<file path="src/rtl/shared_reg_arbiter.sv">
// -----------------------------------------------------------------------------
// shared_reg_arbiter
//
// Round-robin arbiter granting four requesters access to one shared register.
// Each transaction takes two cycles: IDLE picks a winner at a clock edge and
// the following GRANT cycle drives the register-side controls for exactly one
// cycle. All outputs are registered.
//
// Ports:
//   clk        clock, all state changes on the rising edge
//   clr        asynchronous active-high reset
//   req        [3:0]      per-requester access request
//   req_clear  [3:0]      per-requester op: 1 = clear register, 0 = write it
//   req_data   [4*DW-1:0] packed write data, requester i at [i*DW +: DW]
//   hold       freezes new grants while high (does not stretch GRANT)
//   gnt        [3:0]      one-hot grant pulse to the winner
//   reg_data   [DW-1:0]   data to the shared register
//   reg_we     write enable to the shared register
//   reg_clr    synchronous clear to the shared register
//   owner      [1:0]      index of the most recently granted requester
//   busy       high while the FSM is in GRANT
// -----------------------------------------------------------------------------
module shared_reg_arbiter #(
  parameter int DW = 32
) (
  input  logic            clk,
  input  logic            clr,
  input  logic [3:0]      req,
  input  logic [3:0]      req_clear,
  input  logic [4*DW-1:0] req_data,
  input  logic            hold,
  output logic [3:0]      gnt,
  output logic [DW-1:0]   reg_data,
  output logic            reg_we,
  output logic            reg_clr,
  output logic [1:0]      owner,
  output logic            busy
);

  typedef enum logic {
    IDLE  = 1'b0,
    GRANT = 1'b1
  } state_t;

  state_t        state, state_nxt;
  logic [1:0]    ptr, ptr_nxt;
  logic [3:0]    gnt_nxt;
  logic [DW-1:0] reg_data_nxt;
  logic          reg_we_nxt;
  logic          reg_clr_nxt;
  logic [1:0]    owner_nxt;
  logic          busy_nxt;

  // Round-robin search: start one past the last winner and walk upward with
  // wrap; the 2-bit addition provides the modulo-4 wrap for free.
  logic [1:0] win;
  logic       found;
  logic [1:0] cand;

  always_comb begin
    win   = ptr;
    found = 1'b0;
    cand  = '0;
    for (int k = 1; k <= 4; k++) begin
      cand = ptr + 2'(k);
      if (!found && req[cand]) begin
        win   = cand;
        found = 1'b1;
      end
    end
  end

  // Next-state and next-output logic.
  // NOTE: every signal written here gets a default first, so no path through
  // the case statement can leave a value unassigned and infer a latch.
  always_comb begin
    state_nxt    = state;
    ptr_nxt      = ptr;
    gnt_nxt      = '0;
    reg_data_nxt = reg_data;
    reg_we_nxt   = 1'b0;
    reg_clr_nxt  = 1'b0;
    owner_nxt    = owner;
    busy_nxt     = 1'b0;

    case (state)
      IDLE: begin
        if (!hold && found) begin
          state_nxt      = GRANT;
          ptr_nxt        = win;
          gnt_nxt        = 4'b0001 << win;
          owner_nxt      = win;
          busy_nxt       = 1'b1;
          if (req_clear[win]) begin
            reg_clr_nxt  = 1'b1;
            reg_data_nxt = '0;
          end else begin
            reg_we_nxt   = 1'b1;
            reg_data_nxt = req_data[int'(win)*DW +: DW];
          end
        end
      end
      GRANT: begin
        // Unconditional return: req and hold are ignored for one cycle, so
        // the transaction in flight is never altered or stretched.
        state_nxt = IDLE;
      end
      default: begin
        state_nxt = IDLE;
      end
    endcase
  end

  // State and output registers. ptr resets to 3 so the first search after
  // reset starts at requester 0.
  // NOTE: sequential state uses non-blocking assignments so every register
  // samples the pre-edge values regardless of statement order.
  always_ff @(posedge clk or posedge clr) begin
    if (clr) begin
      state    <= IDLE;
      ptr      <= 2'd3;
      gnt      <= '0;
      reg_data <= '0;
      reg_we   <= 1'b0;
      reg_clr  <= 1'b0;
      owner    <= 2'd0;
      busy     <= 1'b0;
    end else begin
      state    <= state_nxt;
      ptr      <= ptr_nxt;
      gnt      <= gnt_nxt;
      reg_data <= reg_data_nxt;
      reg_we   <= reg_we_nxt;
      reg_clr  <= reg_clr_nxt;
      owner    <= owner_nxt;
      busy     <= busy_nxt;
    end
  end

endmodule

</file>
<file path="config.mk">
export PLATFORM = ihp-sg13g2
export DESIGN_NAME = shared_reg_arbiter
export DESIGN_NICKNAME = d
export VERILOG_FILES = /design/src/rtl/shared_reg_arbiter.sv
export SDC_FILE = /design/constraint.sdc
export NUM_CORES = 1
export LEC_CHECK = 0
export BUFFER_PORTS_ARGS = -buffer_cell sg13g2_buf_2
export CAP_MARGIN = 5
export CORE_MARGIN = 20
export CORE_UTILIZATION = 45
export DETAILED_ROUTE_END_ITERATION = 10
export GPL_TIMING_DRIVEN = 0
export HOLD_SLACK_MARGIN = 0.05
export PLACE_DENSITY = 0.79
export SLEW_MARGIN = 20
export SYNTH_ARGS = -nofsm -noshare
export SYNTH_HDL_FRONTEND = slang
export SYNTH_SLANG_ARGS = --single-unit
</file>
<file path="constraint.sdc">
create_clock -name clk -period 1.4 [get_ports clk]
set_input_delay 0.14 -clock clk [delete_from_list [all_inputs] [get_ports clk]]
set_output_delay 0.14 -clock clk [all_outputs]
set_load 0.05 [all_outputs]
</file>
### Word level (Yosys, flattened, before mapping)

Cells that the tools add are included.

* register bits after elaboration: 44
* latch bits: 0
* bits in writable memories: 0
* memory bits (read-only): 0
* logic and storage cells: 58
* memories kept: 0

* add/subtract/negate cells: 3
* multiply operators: 0
* divide/modulo/power cells: 0
* magnitude comparators: 5
* equality and inequality tests: 0
* shift-type cells: 2
* muxes and demuxes: 30
* bitwise logic cells: 1
* reductions and logical operators: 9

Operators by type and width (number)
* $shiftx 128x8->32: 1
* $mux 32: 1
* $mux 1: 17
* $lt 2x3->1 const B: 5
* $bmux 1 s2: 5
* $mux 2: 4
* $mux 4: 2
* $add 2x2->2 const B: 2
* $logic_and 1x1->1: 4
* $logic_not 1->1: 4
* $shl 1x2->4 const A: 1
* $add 2x1->2 const B: 1
* $pmux 1 s2: 1
* $reduce_and 2->1: 1
* $not 1->1: 1

### Depth between registers and ports, before layout

Gate-level depths: netlist (run 1).

* depth after elaboration: 18
* depth in mapped cells: 9
* depth with buffers taken out: 6

### Worst setup path after synthesis (run 1)

Ideal clock, no wire load.

* path type: register to register
* start point: reg busy (netlist name)
* end point: reg reg_data[0]
* setup time: 0.117 ns
* arrival: 1.245 ns
* required time: 1.283 ns
* path slack: 0.038 ns
* stages on the path, launching flop included: 9
* clock period less this slack: 1.362 ns
* cell sequence: dfrbpq_1 > or3_1 > buf_4 > or3_1 > or4_1 > buf_8 > buf_16 > o21ai_1 > a21o_1

RTL lines
* to (signal assigned): RTL line 132 `reg_data <= reg_data_nxt;`
* to (decl): RTL line 33 `output logic [DW-1:0] reg_data,`

==> summary.txt, run 1 <==
Synth Register Bits -> 43
highest clock rate -> 733 MHz
WP data required -> 1510 ps
Distinct cells, synth -> 22
Placer Congestion -> 0.577
Initial Util -> 48.0%
worst slack, placed -> -452 ps
via count -> 3079
status -> finished clean
crit end category -> flop
DRT antenna net count -> 0
final worst path period share -> 97.5%
clk sinks -> 43
Die Span Y -> 148 um
CP Data Arrival Time -> 1470 ps
Seq/Total Area, Yosys -> 39.8%
storage element area -> 2110 sq um
Mapped Area -> 5290 sq um
final cell count without fillers -> 572
clk slew on worst S/H paths -> 50 ps
row cnt -> 27
VDD IR-drop max -> 10.5 mV
IO Pins -> 180
Tapcell Cnt -> 0
Setup Viol. Count Final -> 0
largest net degree at the start of global routing -> 9
Net Count, Synth -> 473
Final Slew Violations -> 0
Initial DRT Pass Iterations -> 4
Avg Vias per Cell -> 5.38
Hold WC Path Type -> input pin to flop
CTS tree -> built
Global Route Usage Sum -> 9.45%
share of the synthesized area in the top cell type -> 39.8%
fill count -> 542
RSZ-0062 raised after global routing -> true
area leader, netlist -> dfrbpq_1
critical path class -> flop to flop
Max Cap Viol -> 0
ys flop type -> dfrbpq_1
DIE AREA -> 22000 sq um
later-pin clock latency in the skew report -> 220 ps
cts hold-fix bufs -> 0
Routed wire per std cell -> 27.6 um
Die W -> 148 um
Leak -> 265 nW
post-synthesis mux area share -> 22.6%
core area -> 11000 sq um
first-pass GRT wire length -> 22800 um
largest family of logic cells by synthesized area -> multiplexers
CP Launch Type -> flop
drt first-iter violations -> 219
total gr overflow -> 0
final WL -> 15800 um
post-synthesis simple-gate area fraction -> 9.43%
CTS Buffer Depth -> 2
Setup Skew -> 2.89 ps
diode count -> 0
CTS Buf Count -> 9
synth-to-layout area growth -> 47.0%
number of global-route vias before repair -> 3186
max-fanout violation count -> 0
Tmin final -> 1370 ps
final worst-path setup slack -> 35.0 ps
most frequent cell after synthesis -> inv_1
final hold violations -> 0
Synth area leaders -> dfrbpq_1 40%, mux2_1 23%, a21o_1 7.7%
PwrDens -> 740 nW/um^2
Total Power -> 0.00576 W
H-Tree Depth -> 3
Min Hold Slack -> 201 ps
DP Wirelength -> 13300 um
Synthesis Warnings -> 1
# DRC -> 0
commonest cells in the netlist -> 70 x inv_1, 66 x mux2_1, 43 x dfrbpq_1
Slew HR -> 89.9%
initial antenna violation count -> 0
Post-Syn Instances -> 334
clk root buf -> buf_4
xor/xnor share of the synthesized area -> 0%
compound-cell area share of the yosys netlist -> 14.9%
share of layout cells above drive strength 1 -> 40.4%
Mean Syn Cell Area -> 15.8 sq um
Crit Path Max Fanout -> 8
area of the multi-input gates -> 2530 sq um
worst slew pin tran -> 254 ps
Layout Nets -> 708
port buffer count -> 179
dpl cells -> 538
[sequential cells by signal, indices dropped and copies added (netlist names)]
register,cells
reg_data,32
gnt,4
owner,2
ptr,2
busy,1
reg_clr,1
reg_we,1
[cell families after synthesis]
| kind of cell | after synthesis |
|---|---|
| simple gates | 61 |
| buf+inv | 90 |
| flops | 43 |
| mux | 66 |
| compound gates | 74 |
[report_power, final]
group	switching, W	internal (W)	total (W)
registers	0.000137	0.00225	0.00239
clock network	0.000279	0.000247	0.000526
logic	0.00152	0.00132	0.00284
total	0.00194	0.00382	0.00576
[per-layer routing]
layer	part of all wire (%)	GRT usage [%]	routed length, um	vias to the layer above
Metal5	0	0	0	-
Metal4	4.1	0.423	654	0
Metal2	55	25.1	8710	1407
Metal3	41	13.7	6450	81
Metal1	-	-	-	1591
[placed cells by master, fill, tap and decap left out, types with 6 or more instances in the layout]
cell and count:
buf_4 12, o21ai_1 36, inv_1 74, mux2_1 66, buf_16 6, buf_2 187
a21o_1 32, buf_1 32, nand2_1 34, dfrbpq_1 42, nor2_1 7, buf_8 15
[timing repair]
action / in CTS / in global routing
setup buffers: 7 / 14
endpoints found under the setup margin: 36 / 30
endpoints found under the hold margin: 0 / 0
pin swaps: 12 / 26
gates resized for setup: 38 / 22
[through the flow]
step	area, sq um	setup TNS (ps)	utilization, %
after global routing	7780	-281	70.6
final	7780	0	70.6
after CTS	7480	0	67.9
after detailed placement	7100	-12210	64.4
after global placement	6920	-5940	62.7
after floorplan	5290	0	-
[final timing paths]
| check | from | end | slack, ps | cells past startpoint |
|---|---|---|---|---|
| worst min-delay path | req_data[7] | reg_data[7] | 200 | 3 |
| worst min register to register | owner[0] | owner[0] | 340 | 2 |
| min in group asynchronous | clr | reg_data[28] | 460 | 4 |
| worst max register to register | busy | reg_data[31] | 30 | 9 |
| worst max-delay path | busy | reg_data[31] | 30 | 9 |
| max in group asynchronous | clr | reg_data[9] | 620 | 5 |
[final cells by class]
type | instances | share of cell area, %
timing repair buffer | 225 | 29.1
clock buffer | 9 | 1.68
sequential | 43 | 27.1
multi-input combinational | 201 | 32.5
buffer | 18 | 4.34
inverter | 71 | 5.01
clock inverter | 5 | 0.350
[critical path, stage by stage (launching register included)]
cell,delay [ps]
dfrbpq_1,180
or3_1,190
buf_8,100
or3_1,130
or4_1,210
buf_8,110
buf_16,80
buf_16,70
o21ai_1,100
a21o_1,90
Note: power is estimated with default switching activity, not from simulation.
==> run 2: changes to the inputs <==
--- a/config.mk
+++ b/config.mk
@@ -7,5 +7,4 @@
 export LEC_CHECK = 0
 export BUFFER_PORTS_ARGS = -buffer_cell sg13g2_buf_2
-export CAP_MARGIN = 5
 export CORE_MARGIN = 20
 export CORE_UTILIZATION = 45
@@ -14,4 +13,5 @@
 export HOLD_SLACK_MARGIN = 0.05
 export PLACE_DENSITY = 0.79
+export RECOVER_POWER = 100
 export SLEW_MARGIN = 20
 export SYNTH_ARGS = -nofsm -noshare
==> constraint.sdc (replaced) <==
create_clock -name clk -period 1.4 [get_ports clk]
set_input_delay 0.07 -clock clk [delete_from_list [all_inputs] [get_ports clk]]
set_output_delay 0.07 -clock clk [all_outputs]
set_load 0.05 [all_outputs]
==> run 2 against run 1 <==
  * Die area unchanged
  * Critical path type unchanged
  * Sequential share of layout area up 0.27 points
  * Power down 1.8%
  * Worst hold slack worse by 70 ps
  * Largest cell class is now multi-input gates
  * Worst setup slack worse by 4.3 ps
  * Fmax down 0.32%
  * Via count up 0.71%
  * Final cell count unchanged
  * Clock power about the same
  * Clock skew about the same
  * Final area down 0.98%
==> summary.txt, run 2 (synthesis results as in run 1) <==
status -> finished clean
sequential fraction of design power -> 42.1% (+0.6 points)
Crit-path slowest cell -> or4_1
max reg flops -> 32 (unchanged)
final hold violations -> 0 (unchanged)
internal power -> 0.00372 W (-2.4%)
commonest non-fill, non-tap cell in the layout -> buf_2
IO Pins -> 180 (unchanged)
setup_tns -> 0 ps (unchanged)
Tapcell Cnt -> 0 (unchanged)
Max Cap Viol -> 0 (unchanged)
final cell count without fillers -> 572 (unchanged)
# DRC -> 0 (unchanged)
number of global-route vias before repair -> 3186 (unchanged)
Reg with most FFs -> reg_data
initial antenna violation count -> 0 (unchanged)
core area -> 11000 sq um (unchanged)
routed wl Metal4 -> 622 um (-4.9%)
row cnt -> 27 (unchanged)
crit end category -> flop
hold path cells -> 3 (unchanged)
CP Data Arrival Time -> 1480 ps (about the same)
H-Tree Depth -> 3 (unchanged)
VDD IR-drop max -> 10.5 mV (+0.32%)
CP top delay family -> simple AND/OR/NAND/NOR gates
fill count -> 554 (+2.2%)
CP Cell Sequence -> or3_1 -> buf_8 -> or3_1 -> or4_1 -> buf_8 -> buf_16 -> buf_16 -> o21ai_1 -> a21o_1
Die W -> 148 um (unchanged)
largest net degree at the start of global routing -> 9 (unchanged)
clk root buf -> buf_4
CP Launch Type -> flop
Tmin final -> 1370 ps (+4.34 ps)
Placed Area -> 7100 sq um (unchanged)
final worst path period share -> 97.8% (+0.31 points)
WP data required -> 1510 ps (about the same)
worst slew pin tran -> 258 ps (+4.42 ps)
Routed wire per std cell -> 27.6 um (-0.18%)
final core occ -> 69.9% (-0.69 points)
Slew HR -> 89.7% (-0.18 points)
Setup Skew -> 2.95 ps (+0.0591 ps)
RSZ-0062 raised after global routing -> true
DIE AREA -> 22000 sq um (unchanged)
diode count -> 0 (unchanged)
critical path class -> flop to flop
Setup Viol. Count Final -> 0 (unchanged)
highest-count cells in the layout ignoring fill and taps -> 146 x buf_2, 75 x inv_1, 73 x buf_1
Global Route Usage Sum -> 9.45% (unchanged)
CTS Buffer Depth -> 2 (unchanged)
routed length on Metal2 -> 8690 um (-0.29%)
DP Wirelength -> 13300 um (unchanged)
CTS Buf Count -> 9 (unchanged)
final worst-path setup slack -> 30.6 ps (-4.34 ps)
Sw Pwr -> 0.00193 W (-0.62%)
combinational power share -> 48.6% (-0.8 points)
drt first-iter violations -> 235 (+7.3%)
PwrDens -> 734 nW/um^2 (-0.82%)
Switching Share -> 34.1% (+0.40 points)
CTS tree -> built
Initial DRT Pass Iterations -> 4 (unchanged)
cell count along the critical path -> 9 (unchanged)
total gr overflow -> 0 (unchanged)
dpl cells -> 538 (unchanged)
Leak -> 266 nW (+0.51%)
max-fanout violation count -> 0 (unchanged)
worst slack, placed -> -433 ps (+19.2 ps)
Die Span Y -> 148 um (unchanged)
via count -> 3101 (+0.71%)
DRT antenna net count -> 0 (unchanged)
Layout Nets -> 708 (unchanged)
port buffer count -> 179 (unchanged)
clk slew on worst S/H paths -> 40 ps (about the same)
Hold WC Path Type -> input pin to flop
Avg Vias per Cell -> 5.42 (+0.71%)
clock power share -> 9.3% (+0.2 points)
later-pin clock latency in the skew report -> 220 ps (about the same)
share of layout cells above drive strength 1 -> 33.0% (-7.3 points)
Top Registers -> reg_data x32, gnt x4
Final Slew Violations -> 0 (unchanged)
first-pass GRT wire length -> 22800 um (unchanged)
Initial Util -> 48.0% (unchanged)
final WL -> 15800 um (-0.18%)
synth-to-layout area growth -> 45.6%
Register-to-Register Path Depth -> 9 (unchanged)
cts hold-fix bufs -> 0 (unchanged)
highest clock rate -> 730 MHz (-0.32%)
Placer Congestion -> 0.577 (unchanged)
Crit Path Max Fanout -> 8 (unchanged)
WP buf/inv -> 4 (unchanged)
Finished Cell Area -> 7700 sq um (-0.98%)
routed wl Metal3 -> 6470 um (+0.43%)
crit-path max cell delay -> 210 ps (about the same)
clk sinks -> 43 (unchanged)
run 2: cell type report:
| cell class | count | area [sq um] | share of cell area, % |
|---|---|---|---|
| Clock inverter | 5 | 27.2 | 0.353 |
| Clock buffer | 9 | 131 | 1.70 |
| Sequential cell | 43 | 2110 | 27.4 |
| Timing Repair Buffer | 225 | 2190 | 28.4 |
| Multi-Input combinational cell | 201 | 2530 | 32.8 |
| Buffer | 18 | 337 | 4.38 |
| Inverter | 71 | 388 | 5.04 |
run 2: final timing paths:
kind                             startpoint      endpoint  slack [ps]
worst max-delay path                   busy  reg_data[31]          30
worst min-delay path            req_data[7]   reg_data[7]         130
worst max register to register         busy  reg_data[31]          30
worst min register to register     owner[0]      owner[0]         330
max in group asynchronous               clr   reg_data[9]         680
min in group asynchronous               clr  reg_data[28]         390
run 2: through the flow:
| stage | power [W] | hold slack (ps) |
|---|---|---|
| 2_1_floorplan | 0.00419 | 292 |
| 3_3_place_gp | 0.00485 | 292 |
| 3_5_place_dp | 0.00497 | 317 |
| 4_1_cts | 0.00564 | 122 |
| 5_1_grt | 0.00590 | 119 |
| 6_report | 0.00565 | 131 |
run 2: power groups by stage:
stage	Sequential, W	Clock [W]	Combinational, W
after floorplan	0.00306	0	0.00113
after global placement	0.00239	0	0.00247
after detailed placement	0.00240	0	0.00257
after CTS	0.00239	0.000536	0.00271
after global routing	0.00241	0.000576	0.00291
final	0.00238	0.000525	0.00275
run 2: what timing repair did:
action	in CTS	in global routing
endpoints found under the setup margin	36	30
setup buffers	7	14
pin swaps	12	26
resized for setup	38	22
run 2: worst register-to-register path: stages (launching register included):
cell	delay [ps]
dfrbpq_1	180
or3_1	190
buf_8	100
or3_1	130
or4_1	210
buf_8	110
buf_16	80
buf_16	70
o21ai_1	100
a21o_1	90
run 2: routing by layer:
layer / vias to the layer above / GRT usage [%]
Metal3: 91 / 13.7
Metal1: 1594 / -
Metal4: 2 / 0.423
Metal2: 1414 / 25.1
Metal5: - / 0
==> run 3: changes to the inputs <==
Settings changed: PLACE_DENSITY 0.79 to default, PLACE_DENSITY_LB_ADDON from default to 0.1.
==> run 3 against run 2 <==
  * Fmax shrank 1.5%
  * Power grew 2.1%
  * Largest power group unchanged
  * Clock skew grew 2.6 ps
  * Clock power grew 3%
  * Worst hold slack is essentially flat
==> summary.txt, run 3 (synthesis results as in run 1) <==
Crit Path Max Fanout -> 8 (unchanged)
PwrDens -> 745 nW/um^2 (+1.5%)
Layout Nets -> 709 (+0.14%)
port buffer count -> 179 (unchanged)
CTS Buffer Depth -> 2 (unchanged)
final worst-path setup slack -> 9.13 ps (-21.5 ps)
CTS tree -> built
drt first-iter violations -> 112 (-52%)
Top Registers -> reg_data x32, gnt x4
DIE AREA -> 22000 sq um (unchanged)
Hold WC Path Type -> input pin to flop
Die W -> 148 um (unchanged)
row cnt -> 27 (unchanged)
Tmin final -> 1390 ps (+21.5 ps)
Placer Congestion -> 0.615 (+6.6%)
critical path class -> flop to flop
# DRC -> 0 (unchanged)
Die Span Y -> 148 um (unchanged)
final worst path period share -> 99.3% (+1.5 points)
highest clock rate -> 719 MHz (-1.5%)
Initial Util -> 48.0% (unchanged)
number of global-route vias before repair -> 3178 (-0.25%)
worst slew pin tran -> 257 ps (-1.08 ps)
CP Launch Type -> flop
status -> finished clean
setup_tns -> 0 ps (unchanged)
max-fanout violation count -> 0 (unchanged)
Tapcell Cnt -> 0 (unchanged)
worst slack, placed -> -435 ps (-2.08 ps)
VDD IR-drop max -> 6.81 mV (-35%)
CP Data Arrival Time -> 1510 ps (+30 ps)
dpl cells -> 537 (-0.19%)
via count -> 2988 (-3.6%)
highest-count cells in the layout ignoring fill and taps -> 187 x buf_2, 74 x inv_1, 66 x mux2_1
total gr overflow -> 0 (unchanged)
later-pin clock latency in the skew report -> 220 ps (about the same)
CTS Buf Count -> 9 (unchanged)
final WL -> 15600 um (-1.2%)
Initial DRT Pass Iterations -> 4 (unchanged)
Final Slew Violations -> 0 (unchanged)
Avg Vias per Cell -> 5.21 (-3.8%)
clk root buf -> buf_4
Setup Skew -> 5.58 ps (+2.63 ps)
max reg flops -> 32 (unchanged)
largest net degree at the start of global routing -> 9 (unchanged)
commonest non-fill, non-tap cell in the layout -> buf_2
Reg with most FFs -> reg_data
share of layout cells above drive strength 1 -> 39.8% (+6.7 points)
final hold violations -> 0 (unchanged)
Slew HR -> 89.7% (about the same)
IO Pins -> 180 (unchanged)
Leak -> 262 nW (-1.5%)
Max Cap Viol -> 0 (unchanged)
final cell count without fillers -> 573 (+0.17%)
first-pass GRT wire length -> 22500 um (-1.3%)
crit end category -> flop
clk slew on worst S/H paths -> 50 ps (about the same)
Total Power -> 0.00577 W (+2.1%)
initial antenna violation count -> 0 (unchanged)
H-Tree Depth -> 3 (unchanged)
synth-to-layout area growth -> 46.5%
clk sinks -> 43 (unchanged)
core area -> 11000 sq um (unchanged)
WP data required -> 1520 ps (about the same)
Setup Viol. Count Final -> 0 (unchanged)
DRT antenna net count -> 0 (unchanged)
cts hold-fix bufs -> 0 (unchanged)
DP Wirelength -> 12700 um (-3.9%)
diode count -> 0 (unchanged)
Global Route Usage Sum -> 9.42% (-0.027 points)
Min Hold Slack -> 131 ps (+0.315 ps)
Routed wire per std cell -> 27.2 um (-1.4%)
RSZ-0062 raised after global routing -> true
==> run 3: changes by cell type in the layout (fill, tap and decap cells not counted), moves of 2 or more <==
| cell | change |
|---|---|
| buf_2 | +41 |
| buf_1 | -38 |
| buf_8 | -5 |
| buf_4 | +2 |
==> run 3: layout make-up <==
class                           count  area (sq um)
Fill cell                         550          3270
Multi-Input combinational cell    201          2520
Timing Repair Buffer              226          2240
Sequential cell                    43          2110
Inverter                           71           390
Buffer                             18           337
Clock buffer                        9           131
Clock inverter                      5          27.2
==> run 3: power by group <==
| part | total [W] | internal (W) | switching [W] |
|---|---|---|---|
| sequential | 0.00238 | 0.00225 | 0.000128 |
| clock | 0.000539 | 0.000247 | 0.000291 |
| combinational | 0.00285 | 0.00133 | 0.00152 |
==> run 3: metrics by stage <==
step	instance area (sq um)	utilization, %
3_3_place_gp	6920	62.7
2_1_floorplan	5290	-
5_1_grt	7750	70.3
6_report	7750	70.3
3_5_place_dp	7090	64.3
4_1_cts	7620	69.1
==> run 3: path summary, 6_finish.rpt <==
| kind | startpoint | endpoint | slack, ps | cells past startpoint |
|---|---|---|---|---|
| setup / recovery | ptr[0] | reg_data[26] | 9 | 11 |
| min in group asynchronous | clr | reg_data[21] | 250 | 3 |
| setup reg to reg | ptr[0] | reg_data[26] | 9 | 11 |
| hold / removal | req_data[24] | reg_data[24] | 130 | 3 |
| hold reg to reg | owner[0] | owner[0] | 340 | 2 |
| max in group asynchronous | clr | reg_data[15] | 820 | 4 |
==> run 3: routing by layer <==
metal / track usage [%] / vias to the layer above / wire, um
Metal4: 0 / 0 / 298
Metal3: 15.0 / 63 / 6970
Metal2: 23.7 / 1332 / 8320
Metal5: 0 / - / 0
Metal1: - / 1593 / -
==> run 3: critical path, stage by stage, from the launching register on <==
cell and delay [ps]:
dfrbpq_2 210, nand2_2 70, a21oi_2 100, nor3_2 120, buf_8 110, buf_2 80
buf_8 80, buf_16 80, buf_8 80, buf_8 80, mux2_1 160, a21o_1 120
==> run 3: what timing repair did <==
item,CTS,global route
setup buffers,9,15
endpoints found under the setup margin,36,32
gates resized for setup,43,14
pin swaps,27,10
